**src/rtl/sync_fifo_param_if.sv**
```systemverilog
// rtl/sync_fifo_param_if.sv - handshake and status bundle for sync_fifo_param
interface sync_fifo_param_if #(
  parameter int DATA_W = 10,
  parameter int DEPTH  = 8
);
  localparam int ADDR_W = $clog2(DEPTH);

  logic [DATA_W-1:0] din;
  logic              wr_en;
  logic              rd_en;
  logic              flush;
  logic              clr_err;
  logic [DATA_W-1:0] dout;
  logic              rd_valid;
  logic              full;
  logic              empty;
  logic              almost_full;
  logic              almost_empty;
  logic [ADDR_W:0]   count;
  logic              overflow;
  logic              underflow;

  modport master (
    output din, wr_en, rd_en, flush, clr_err,
    input  dout, rd_valid, full, empty, almost_full, almost_empty, count, overflow, underflow
  );

  modport slave (
    input  din, wr_en, rd_en, flush, clr_err,
    output dout, rd_valid, full, empty, almost_full, almost_empty, count, overflow, underflow
  );
endinterface

```
**src/rtl/sync_fifo_param.sv**
```systemverilog
// rtl/sync_fifo_param.sv - parametrised synchronous FIFO with thresholds, sticky errors, flush and FWFT
module sync_fifo_param #(
  parameter int DATA_W    = 10,
  parameter int DEPTH     = 8,
  parameter int FWFT      = 0,
  parameter int AFULL_TH  = DEPTH - 2,
  parameter int AEMPTY_TH = 2
) (
  input  logic              clk,
  input  logic              rst,
  sync_fifo_param_if.slave  bus
);
  localparam int ADDR_W = $clog2(DEPTH);
  localparam logic [ADDR_W:0] AFULL_C  = AFULL_TH[ADDR_W:0];
  localparam logic [ADDR_W:0] AEMPTY_C = AEMPTY_TH[ADDR_W:0];

  logic [DATA_W-1:0] mem [DEPTH];
  logic [ADDR_W:0]   wptr;
  logic [ADDR_W:0]   rptr;
  logic [ADDR_W:0]   count_w;
  logic              full_w;
  logic              empty_w;
  logic              wr_acc;
  logic              rd_acc;
  logic              overflow_q;
  logic              underflow_q;

  // Extra wrap bit on each pointer distinguishes full from empty.
  assign count_w = wptr - rptr;
  assign full_w  = (wptr[ADDR_W] != rptr[ADDR_W]) &&
                   (wptr[ADDR_W-1:0] == rptr[ADDR_W-1:0]);
  assign empty_w = (wptr == rptr);
  assign wr_acc  = bus.wr_en && !full_w  && !bus.flush;
  assign rd_acc  = bus.rd_en && !empty_w && !bus.flush;

  assign bus.count        = count_w;
  assign bus.full         = full_w;
  assign bus.empty        = empty_w;
  assign bus.almost_full  = (count_w >= AFULL_C);
  assign bus.almost_empty = (count_w <= AEMPTY_C);
  assign bus.overflow     = overflow_q;
  assign bus.underflow    = underflow_q;

  always_ff @(posedge clk) begin
    if (wr_acc) begin
      mem[wptr[ADDR_W-1:0]] <= bus.din;
    end
  end

  always_ff @(posedge clk or posedge rst) begin
    if (rst) begin
      wptr        <= '0;
      rptr        <= '0;
      overflow_q  <= 1'b0;
      underflow_q <= 1'b0;
    end else if (bus.flush) begin
      wptr <= '0;
      rptr <= '0;
    end else begin
      if (wr_acc) wptr <= wptr + 1'b1;
      if (rd_acc) rptr <= rptr + 1'b1;
      // A new error in the same cycle as clr_err keeps the flag set.
      if (bus.wr_en && full_w) overflow_q <= 1'b1;
      else if (bus.clr_err)    overflow_q <= 1'b0;
      if (bus.rd_en && empty_w) underflow_q <= 1'b1;
      else if (bus.clr_err)     underflow_q <= 1'b0;
    end
  end

  generate
    if (FWFT != 0) begin : g_fwft
      assign bus.dout     = mem[rptr[ADDR_W-1:0]];
      assign bus.rd_valid = !empty_w;
    end else begin : g_reg
      logic [DATA_W-1:0] dout_q;
      logic              rd_valid_q;

      always_ff @(posedge clk or posedge rst) begin
        if (rst) begin
          dout_q     <= '0;
          rd_valid_q <= 1'b0;
        end else if (bus.flush) begin
          rd_valid_q <= 1'b0;
        end else begin
          rd_valid_q <= rd_acc;
          if (rd_acc) dout_q <= mem[rptr[ADDR_W-1:0]];
        end
      end

      assign bus.dout     = dout_q;
      assign bus.rd_valid = rd_valid_q;
    end
  endgenerate
endmodule

```
**src/flat_wrapper.sv**
```systemverilog
// flat-port wrapper written by rule: the top's interface ports become plain ports
module sync_fifo_param_flat 
#(
  parameter int DATA_W    = 10,
  parameter int DEPTH     = 8,
  parameter int FWFT      = 0,
  parameter int AFULL_TH  = DEPTH - 2,
  parameter int AEMPTY_TH = 2
)
  (clk, rst, bus_din, bus_wr_en, bus_rd_en, bus_flush, bus_clr_err, bus_dout, bus_rd_valid, bus_full, bus_empty, bus_almost_full, bus_almost_empty, bus_count, bus_overflow, bus_underflow);
  sync_fifo_param_if #(.DATA_W(DATA_W), .DEPTH(DEPTH)) bus_i ();
  input  logic clk;
  input  logic rst;
  input wire logic [$bits(bus_i.din)-1:0] bus_din;
  input wire logic [$bits(bus_i.wr_en)-1:0] bus_wr_en;
  input wire logic [$bits(bus_i.rd_en)-1:0] bus_rd_en;
  input wire logic [$bits(bus_i.flush)-1:0] bus_flush;
  input wire logic [$bits(bus_i.clr_err)-1:0] bus_clr_err;
  output wire logic [$bits(bus_i.dout)-1:0] bus_dout;
  output wire logic [$bits(bus_i.rd_valid)-1:0] bus_rd_valid;
  output wire logic [$bits(bus_i.full)-1:0] bus_full;
  output wire logic [$bits(bus_i.empty)-1:0] bus_empty;
  output wire logic [$bits(bus_i.almost_full)-1:0] bus_almost_full;
  output wire logic [$bits(bus_i.almost_empty)-1:0] bus_almost_empty;
  output wire logic [$bits(bus_i.count)-1:0] bus_count;
  output wire logic [$bits(bus_i.overflow)-1:0] bus_overflow;
  output wire logic [$bits(bus_i.underflow)-1:0] bus_underflow;
  assign bus_i.din = bus_din;
  assign bus_i.wr_en = bus_wr_en;
  assign bus_i.rd_en = bus_rd_en;
  assign bus_i.flush = bus_flush;
  assign bus_i.clr_err = bus_clr_err;
  assign bus_dout = bus_i.dout;
  assign bus_rd_valid = bus_i.rd_valid;
  assign bus_full = bus_i.full;
  assign bus_empty = bus_i.empty;
  assign bus_almost_full = bus_i.almost_full;
  assign bus_almost_empty = bus_i.almost_empty;
  assign bus_count = bus_i.count;
  assign bus_overflow = bus_i.overflow;
  assign bus_underflow = bus_i.underflow;
  sync_fifo_param #(.DATA_W(DATA_W), .DEPTH(DEPTH), .FWFT(FWFT), .AFULL_TH(AFULL_TH), .AEMPTY_TH(AEMPTY_TH)) u_core (.clk(clk), .rst(rst), .bus(bus_i));
endmodule
```
**config.mk**
```make
export PLATFORM = ihp-sg13g2
export DESIGN_NAME = sync_fifo_param_flat
export DESIGN_NICKNAME = d
export VERILOG_FILES = /design/src/rtl/sync_fifo_param_if.sv /design/src/rtl/sync_fifo_param.sv /design/src/flat_wrapper.sv
export SDC_FILE = /design/constraint.sdc
export NUM_CORES = 1
export LEC_CHECK = 0
export ABC_AREA = 1
export ABC_CLOCK_PERIOD_IN_PS = 2600
export BUFFER_PORTS_ARGS = -buffer_cell sg13g2_buf_2
export CAP_MARGIN = 15
export CELL_PAD_IN_SITES_DETAIL_PLACEMENT = 0
export CELL_PAD_IN_SITES_GLOBAL_PLACEMENT = 1
export CORE_MARGIN = 20
export CORE_UTILIZATION = 35
export DETAILED_ROUTE_END_ITERATION = 10
export PLACE_DENSITY_LB_ADDON = 0.1
export SLEW_MARGIN = 30
export SYNTH_ARGS = -nofsm -noshare
export SYNTH_HDL_FRONTEND = slang
export SYNTH_SLANG_ARGS = --single-unit
```
**constraint.sdc**
```tcl
create_clock -name clk -period 2.6 [get_ports clk]
set_clock_uncertainty 0.05 [all_clocks]
set_input_delay 0.52 -clock clk [delete_from_list [all_inputs] [get_ports clk]]
set_output_delay 0.52 -clock clk [all_outputs]
set_load 0.01 [all_outputs]
```
==> results of run 1 <==
==> power groups by stage <==
stage          logic (W)  registers, W  clock network (W)
3_3_place_gp     0.00133       0.00295                  0
3_5_place_dp     0.00135       0.00296                  0
5_1_grt          0.00151       0.00297            0.00151
4_1_cts          0.00135       0.00294            0.00145
6_report         0.00133       0.00293            0.00143
2_1_floorplan   0.000969       0.00290                  0
==> stage by stage <==
| step | hold WS [ps] | worst slack, ps | util | instance area [um^2] | total power [W] |
|---|---|---|---|---|---|
| after floorplan | 218.7 | 1120 | - | 10550 | 0.003867 |
| after global placement | 229.8 | 724.3 | 0.3812 | 10440 | 0.004286 |
| after detailed placement | 231.3 | 711.8 | 0.3812 | 10440 | 0.004304 |
| after CTS | 240.0 | 544.2 | 0.4107 | 11250 | 0.005742 |
| after global routing | 246.8 | 429.0 | 0.4107 | 11250 | 0.005989 |
| final | 236.9 | 580.7 | 0.4107 | 11250 | 0.005683 |
==> state kept, by name, summed over array words and instances, names as in the netlist <==
signal,count
u_core.mem,80
u_core.bus.dout,10
u_core.rptr,4
u_core.wptr,4
u_core.bus.overflow,1
u_core.bus.rd_valid,1
u_core.bus.underflow,1
==> worst min-delay path, cell delays in order, from the launching register on <==
cell and delay [ps]:
dfrbpq_1 180, nand2_1 40, o21ai_1 40
==> kinds of logic after synthesis <==
logic type	count (synthesis)	synth area share
buf+inv	110	0.1139
xor+xnor	8	0.01164
flops	101	0.4961
compound gates	97	0.08859
other cells	1	0.0007277
mux	1	0.001819
simple gates	343	0.2872
==> cell usage in the layout, fill, tap and decap left out, drive strengths merged <==
cell / netlist / layout
xor2: 3 / 3
nand3: 94 / 94
a22oi: 2 / 2
a21oi: 41 / 41
nand2: 184 / 184
nand4: 9 / 9
or2: 4 / 4
xnor2: 5 / 5
inv: 54 / 65
nor2: 19 / 19
tiehi: 1 / 80
buf: 56 / 108
o21ai: 54 / 54
mux2: 1 / 1
nor2b: 6 / 6
dfrbpq: 101 / 101
nand2b: 24 / 24
nor3: 3 / 3
==> cell usage after synthesis <==
master	n
nor2b_1	6
buf_2	9
or2_1	4
nand2b_1	24
nand4_1	9
a21oi_1	41
buf_4	24
inv_1	51
nand3_1	94
nand2_1	163
mux2_1	1
nor3_2	3
dfrbpq_1	101
tiehi	1
xor2_1	3
buf_8	10
xnor2_1	5
inv_2	3
buf_1	11
a22oi_1	2
buf_16	2
nor2_1	17
o21ai_1	54
nor2_2	2
nand2_2	21
==> metal layers <==
layer / track usage / up-vias / wire length (um)
Metal3: 0.1140 / 24 / 10140
Metal1: - / 2398 / -
Metal4: 0 / 0 / 105
Metal2: 0.1398 / 1996 / 9819
Metal5: 0 / - / 0
==> cell type report <==
| class | count | area [um^2] | share of cell area |
|---|---|---|---|
| Clock buffer | 17 | 749.3 | 0.06662 |
| Clock inverter | 11 | 59.88 | 0.005323 |
| Inverter | 54 | 299.4 | 0.02662 |
| Multi-Input combinational cell | 449 | 3883 | 0.3452 |
| Sequential cell | 101 | 4948 | 0.4399 |
| Tie cell | 80 | 580.6 | 0.05162 |
| Timing Repair Buffer | 91 | 727.6 | 0.06469 |
==> worst max-delay path by stage <==
stage | slack [ps] | to | startpoint
after floorplan | 1120 | bus_almost_empty | u_core.rptr[0]
after global placement | 720 | u_core.mem[4][9] | bus_flush
after detailed placement | 710 | u_core.mem[4][8] | bus_flush
after CTS | 540 | bus_almost_empty | u_core.rptr[0]
after global routing | 430 | bus_almost_empty | u_core.rptr[0]
final | 580 | bus_almost_empty | u_core.rptr[0]
==> metrics.cfg, run 1 <==
[route]
antenna_left = 0
vias = 4418
via_per_inst = 5.502
wl_per_cell_um = 24.99
routed_wl_mm = 20.07
firstDrtPassIters = 4
drcViolationCount = 0
drt_iter0_markers = 168

[timing]
tns_ps = 0
finalHoldViolCount = 0
max_freq_ghz = 0.4952
grt_setup_unrepaired = no
drv_fanout = 1
slew_headroom = 0.8458
fin_crit_ps = 2019
setup_violations = 0
period_share = 0.7766
worst_slew_pin_slew_ps = 386.7
final_max_slew_viol_count = 0

[logic_synthesis]
synth-seq-area-share = 0.4961
syn_inst = 661
ys_warn_count = 1
yosys.area.top_type = dfrbpq_1
yosysUniqueCellTypes = 25
ys_seq_elements = 101
syn_area_per_cell_um2 = 15.09
synth_area_leaders = dfrbpq_1 (50%), nand2_1 (12%), nand3_1 (8.6%)
synth_area_mm2 = 0.009974
synth_top_cell_area_share = 0.4961

[cells_and_area]
layout-drive-gt1-share = 0.1034
nNetsFinal = 810
diodes = 0
area_growth_pct = 12.77
final_cells = 803
n_fill_cell = 1799

[hold_path]
hold_class = reg2reg
min_to = u_core.bus.dout[0]
holdPathStages = 2
hold_start = u_core.bus.dout[0]

[floorplan]
start_util = 0.3642
die_w_um = 208.8
core_mm2 = 0.02738
num_tap_cells = 0
ioPinCount = 37
die_area_mm2 = 0.04360
rows = 43
die_h_um = 208.8

[clock_tree]
cts_hold_buf = 0
clkLatencyLatePin_ps = 300
clk_path_buf_depth = 2
post-cts-setup-buffer-count = 0
cts_sinks = 101
cts_root_buf = buf_8
cts_buffers = 17
clkTransAtPathRegs_ps = 30
cts_resized = 0
htree_levels = 4
cts_tree = done

[pwr]
powerDensity_mw_per_mm2 = 505.2
peakVddDrop_mv = 5.430
p_switching_w = 0.001478
clkPwrFrac = 0.251
p_leak_nw = 1042
internal-power_w = 0.004204
combinationalPowerShare = 0.233
p_seq_frac = 0.516
switching_share = 0.2601

[setup_path]
critPathKind = reg2out
crit_chain = buf_1 > nand2_1 > a21oi_1 > nand2_1 > nand2_1 > nand2_1 > nand2_1 > inv_1 > nor2_1 > buf_2
required_ps = 2030
reg2regPathDepth = 10
crit_fanout = 7
timing.rr.end = u_core.mem[4][8]
max_stage_delay_ps = 250
worst-path-stages = 10
worst_ep_arrival_time_ps = 1450
worst_path_most_repeated_cell = nand2_1
crit_family = simple AND/OR/NAND/NOR gates
reg2reg_from = u_core.wptr[2]
r2r_slack_ps = 740
slowest_stage = dfrbpq_1
cp_num_buf_inv = 3
start_kind = flip-flop
cp-end-kind = output port

[placed_design]
dp_hpwl_mm = 15.80
finalWeightedCongestion = 0.5280
dp.cells = 775
io_buffers = 36

[status]
outcome = finished, violations left
violations = fanout limit

[global_route]
antenna_found_initial = 0
grt_max_degree = 17
grt_pass1_vias = 4674
grt-ovfl-total = 0
grt_pass1_wl_mm = 31.00
grt.total_usage = 0.06287

[flow_run]
cap_viol_max_count = 0

Note: power is estimated with default switching activity, not from simulation.
==> run 2, diff against run 1 <==
Settings changed: ABC_AREA 1 to 0, ABC_CLOCK_PERIOD_IN_PS 2600 to 2000.
Clock period 2.6 ns to 2 ns, I/O delays scaled along.
==> run 2 against run 1 <==
Compared with the run above: sequential power grew 17%; the flow still finishes with violations (fanout limit); clock-buffer cell count unchanged; clock power rose by 27%; synthesized cell count decreased by 47%; largest power group unchanged; sequential cell count unchanged; sequential share of layout area is 3.2 points higher; non-clock buffer count down 15; die area decreased by 9.2%; worst hold slack got worse by 24 ps; cell count decreased by 38%.
==> metrics.cfg, run 2 <==
[logic_synthesis]
synth-seq-area-share = 0.5597
synth_area_leaders = dfrbpq_1 (56%), mux2_1 (21%), mux4_1 (8.6%)
synthSimpleGateAreaFrac = 0.05439
synth_xor_area_frac = 0.02627
synth_top_cell_area_share = 0.5597
synth_ff_type = dfrbpq_1
synth_comb_area_leader = multiplexers
synth_common_cells = dfrbpq_1 (101), mux2_1 (101), mux4_1 (20)
ys_warn_count = 1
synth_area_mm2 = 0.008840
synth_compound_area_frac = 0.01743
yosysUniqueCellTypes = 31
muxShareOfSynthArea = 0.2935
yosys.area.top_type = dfrbpq_1
syn_area_per_cell_um2 = 25.18
ys_seq_elements = 101
syn_inst = 351

[floorplan]
die_area_mm2 = 0.03957
die_w_um = 198.9
start_util = 0.3601
die_h_um = 198.9
ioPinCount = 37
num_tap_cells = 0
rows = 41
core_mm2 = 0.02455

[route]
drcViolationCount = 0
via_per_inst = 5.629
wl_per_cell_um = 30.23
antenna_left = 0
routed_wl_mm = 15.05
vias = 2803
firstDrtPassIters = 6
drt_iter0_markers = 131

[cells_and_area]
area_growth_pct = 18.56
n_fill_cell = 1452
final_cells = 498
layout-drive-gt1-share = 0.1225
layout_common_cells = mux2_1 (101), dfrbpq_1 (101), tiehi (80), buf_1 (38), buf_2 (37)
nNetsFinal = 505
largest_register_ffs = 80
diodes = 0

[global_route]
grt_pass1_wl_mm = 23.38
antenna_found_initial = 0
grt_max_degree = 17
grt.total_usage = 0.05457
grt_pass1_vias = 3223
grt-ovfl-total = 0

[placed_design]
io_buffers = 36
dp_hpwl_mm = 11.26
finalWeightedCongestion = 0.4753
dp.cells = 468

[clock_tree]
cts_sinks = 101
htree_levels = 4
clkLatencyLatePin_ps = 310
cts_buffers = 17
clk_path_buf_depth = 2
clkTransAtPathRegs_ps = 30
cts_tree = done
cts_root_buf = buf_8

[pwr]
powerDensity_mw_per_mm2 = 586.5
p_leak_nw = 941.7
peakVddDrop_mv = 5.912

[timing]
finalHoldViolCount = 0
worst_slew_pin_slew_ps = 468.3
fin_crit_ps = 1832
grt_setup_unrepaired = no
tns_ps = 0
final_max_slew_viol_count = 0
setup_violations = 0
max_freq_ghz = 0.5458
slew_headroom = 0.8132
period_share = 0.9161
drv_fanout = 1

[setup_path]
crit_fanout = 8
reg2regPathDepth = 6
worst_ep_arrival_time_ps = 1380
start_kind = flip-flop
cp-end-kind = output port
required_ps = 1550
critPathKind = reg2out

[hold_path]
holdPathStages = 2
hold_class = in2reg

[flow_run]
cap_viol_max_count = 0

[status]
violations = fanout limit
outcome = finished, violations left

## run 2: timing repair
action,CTS,global route
hold buffers,0,0
gates resized for setup,0,1
endpoints found under the setup margin,0,3
setup buffers,0,2
## run 2: worst paths after layout
path / from / end / slack (ps)
setup reg to reg: u_core.wptr[0] / u_core.mem[5][8] / 270
setup / recovery: u_core.rptr[1] / bus_almost_full / 170
max in group asynchronous: rst / u_core.bus.dout[4] / 1210
hold reg to reg: u_core.bus.overflow / u_core.bus.overflow / 260
min in group asynchronous: rst / u_core.wptr[2] / 360
hold / removal: bus_flush / u_core.wptr[0] / 210
## run 2: routing by layer
layer / share of wire / track usage / wire length (um) / vias up
Metal2: 0.52 / 0.1277 / 7819 / 1247
Metal3: 0.48 / 0.09362 / 7164 / 8
Metal4: 0.0046 / 0.0005657 / 70 / 0
Metal1: - / - / - / 1548
Metal5: 0 / 0 / 0 / -
## run 2: area by class of cell
type / count / area [um^2] / share of cell area
inverters: 7 / 41.73 / 0.003982
clock inverters: 11 / 59.88 / 0.005713
multi-input cells: 206 / 3466 / 0.3307
repair buffers: 76 / 635.0 / 0.06060
clock buffers: 17 / 749.3 / 0.07150
flip-flops and latches: 101 / 4948 / 0.4721
tie cells: 80 / 580.6 / 0.05540
## run 2: critical path, stage by stage (launching register included)
cell and delay (ps):
dfrbpq_1 200, buf_1 170, buf_1 280, nor2_1 80, a22oi_1 80, nor3_1 50
a221oi_1 90, buf_2 120
## run 2: logic make-up after synthesis
kind of cell | after synthesis
DFF | 101
muxes | 121
AOI/OAI and AO/OA | 15
other | 1
buffers and inverters | 43
xor gates and xnor gates | 16
and+or+nand+nor | 54
## run 2: where the power goes
| group | internal (W) | total (W) | switching [W] |
|---|---|---|---|
| Clock | 0.00121 | 0.00182 | 0.000607 |
| Combinational | 0.000545 | 0.000886 | 0.000341 |
| Sequential | 0.00329 | 0.00344 | 0.000144 |
## run 2: through the flow
stage	power [W]	cell area [um^2]	util	setup slack (ps)	hold slack [ps]
floorplan	0.004094	9413	-	540.1	237.7
global placement	0.004358	9653	0.3932	276.9	256.8
detailed placement	0.004366	9653	0.3932	280.3	254.6
CTS	0.006214	10460	0.4262	37.02	200.9
global route	0.006398	10480	0.4269	17.36	178.3
finish	0.006146	10480	0.4269	167.9	212.5
==> run 3, diff against run 2 <==
Settings changed: ABC_AREA 0 to 1, GPL_ROUTABILITY_DRIVEN set to 0.
==> run 3 against run 2 <==
Compared with the run above: the run still ends with fanout limit unresolved; critical endpoint is now bus_almost_empty; largest power group unchanged; clock-buffer cell count unchanged; clock power about the same; wire length is 36% higher; global-route usage rose by 0.96 points; maximum frequency shrank 0.30%; via count grew 58%; combinational power rose by 100%; power increased by 21%; core utilization decreased by 1.3 points.
==> metrics.cfg, run 3 (same netlist as run 1, synthesis figures left out) <==
[clock_tree]
cts_root_buf = buf_8
cts_tree = done
clk_path_buf_depth = 2
cts_sinks = 101
htree_levels = 4
clkLatencyLatePin_ps = 300
clkTransAtPathRegs_ps = 30
cts_hold_buf = 0
cts_buffers = 17

[flow_run]
cap_viol_max_count = 0

[global_route]
grt.total_usage = 0.06414
antenna_found_initial = 0
grt-ovfl-total = 0
grt_pass1_wl_mm = 31.31
grt_pass1_vias = 4647
grt_max_degree = 17

[placed_design]
dpl_cell_area_mm2 = 0.01053
dp_hpwl_mm = 16.06
io_buffers = 36

[route]
antenna_left = 0
drcViolationCount = 0
firstDrtPassIters = 4
drt_iter0_markers = 167
vias = 4432
routed_wl_mm = 20.47
via_per_inst = 5.451
wl_per_cell_um = 25.18

[cells_and_area]
layout-drive-gt1-share = 0.1095
post-route-util = 0.4144
largest_register_ffs = 80
n_fill_cell = 1760
diodes = 0
layout_common_cells = nand2_1 (163), dfrbpq_1 (101), nand3_1 (94), tiehi (80), inv_1 (62)
final_common_cell = nand2_1
nNetsFinal = 820
area_growth_pct = 13.77
design_area_mm2 = 0.01135

[floorplan]
start_util = 0.3642
rows = 43
die_area_mm2 = 0.04360
num_tap_cells = 0
die_h_um = 208.8
die_w_um = 208.8
ioPinCount = 37
core_mm2 = 0.02738

[pwr]
peakVddDrop_mv = 10.64
combinationalPowerShare = 0.239
switching_share = 0.2591
p_leak_nw = 1043
p_switching_w = 0.001920
internal-power_w = 0.005490
powerDensity_mw_per_mm2 = 653.1
clkPwrFrac = 0.248
p_seq_frac = 0.513

[setup_path]
crit_family = simple AND/OR/NAND/NOR gates
worst_path_most_repeated_cell = nand2_1
slowest_stage = dfrbpq_1
worst_ep_arrival_time_ps = 1390
crit_chain = buf_4 > nand2_1 > a21oi_1 > nand2_1 > nand2_1 > nand2_1 > nand2_1 > inv_1 > nor2_1 > buf_2
critPathKind = reg2out
max_stage_delay_ps = 250
start_kind = flip-flop
cp_num_buf_inv = 3
cp-end-kind = output port
required_ps = 1550
crit_fanout = 7

[timing]
final_max_slew_viol_count = 0
drv_fanout = 1
tns_ps = 0
slew_headroom = 0.7847
finalHoldViolCount = 0
max_freq_ghz = 0.5442
worst_slew_pin_slew_ps = 539.9
setup_violations = 0
fin_crit_ps = 1838
period_share = 0.9188
grt_setup_unrepaired = no

[hold_path]
hold_class = reg2reg

[status]
violations = fanout limit
outcome = finished, violations left

-- run 3: metrics by stage --
| step | hold slack (ps) | cells | setup WS [ps] | power (W) |
|---|---|---|---|---|
| 2_1_floorplan | 218.7 | 740 | 640.4 | 0.005027 |
| 3_3_place_gp | 231.5 | 785 | 285.4 | 0.005617 |
| 3_5_place_dp | 231.8 | 785 | 254.0 | 0.005633 |
| 4_1_cts | 218.9 | 813 | 64.77 | 0.007496 |
| 5_1_grt | 216.1 | 813 | 0.3526 | 0.007832 |
| 6_report | 238.4 | 813 | 162.4 | 0.007411 |
-- run 3: layout make-up --
class                           count  area, um^2  share of cell area
Sequential cell                   101        4948              0.4360
Multi-Input combinational cell    449        3883              0.3422
Timing Repair Buffer              101       827.4             0.07291
Clock buffer                       17       749.3             0.06604
Tie cell                           80       580.6             0.05117
Inverter                           54       299.4             0.02638
Clock inverter                     11       59.88            0.005277
-- run 3: worst paths after layout --
path,start,end,slack (ps),cells after the start
worst min-delay path,u_core.bus.dout[4],u_core.bus.dout[4],240,2
worst max-delay path,u_core.rptr[0],bus_almost_empty,160,10
max in group asynchronous,rst,u_core.wptr[0],1210,3
worst max register to register,u_core.wptr[0],u_core.mem[4][2],300,7
worst min register to register,u_core.bus.dout[4],u_core.bus.dout[4],240,2
min in group asynchronous,rst,u_core.rptr[1],360,2
-- run 3: power by group through the flow --
stage	clock network [W]	logic [W]	registers (W)
finish	0.00184	0.00177	0.00380
global route	0.00195	0.00202	0.00386
CTS	0.00188	0.00181	0.00381
detailed placement	0	0.00180	0.00383
global placement	0	0.00179	0.00382
floorplan	0	0.00126	0.00377
-- run 3: per-layer routing --
layer   vias to the layer above  global-route usage  share of wire  wire (um)
Metal5                        -                   0              0          0
Metal4                        0                   0          0.015        315
Metal3                       55              0.1171           0.51      10340
Metal2                     1955              0.1415           0.48       9813
Metal1                     2422                   -              -          -
-- run 3: worst register-to-register path: cells and delay by family, from the launching register on --
kind | cells | stage delay [ps]
and+or+nand+nor | 5 | 760
DFF | 1 | 260
buffers and inverters | 1 | 260
xor gates and xnor gates | 1 | 250
-- run 3: timing repair --
item                       in CTS  in global routing
setup buffers                   0                  0
gates resized for setup         0                  2
setup endpoints to repair       0                  3
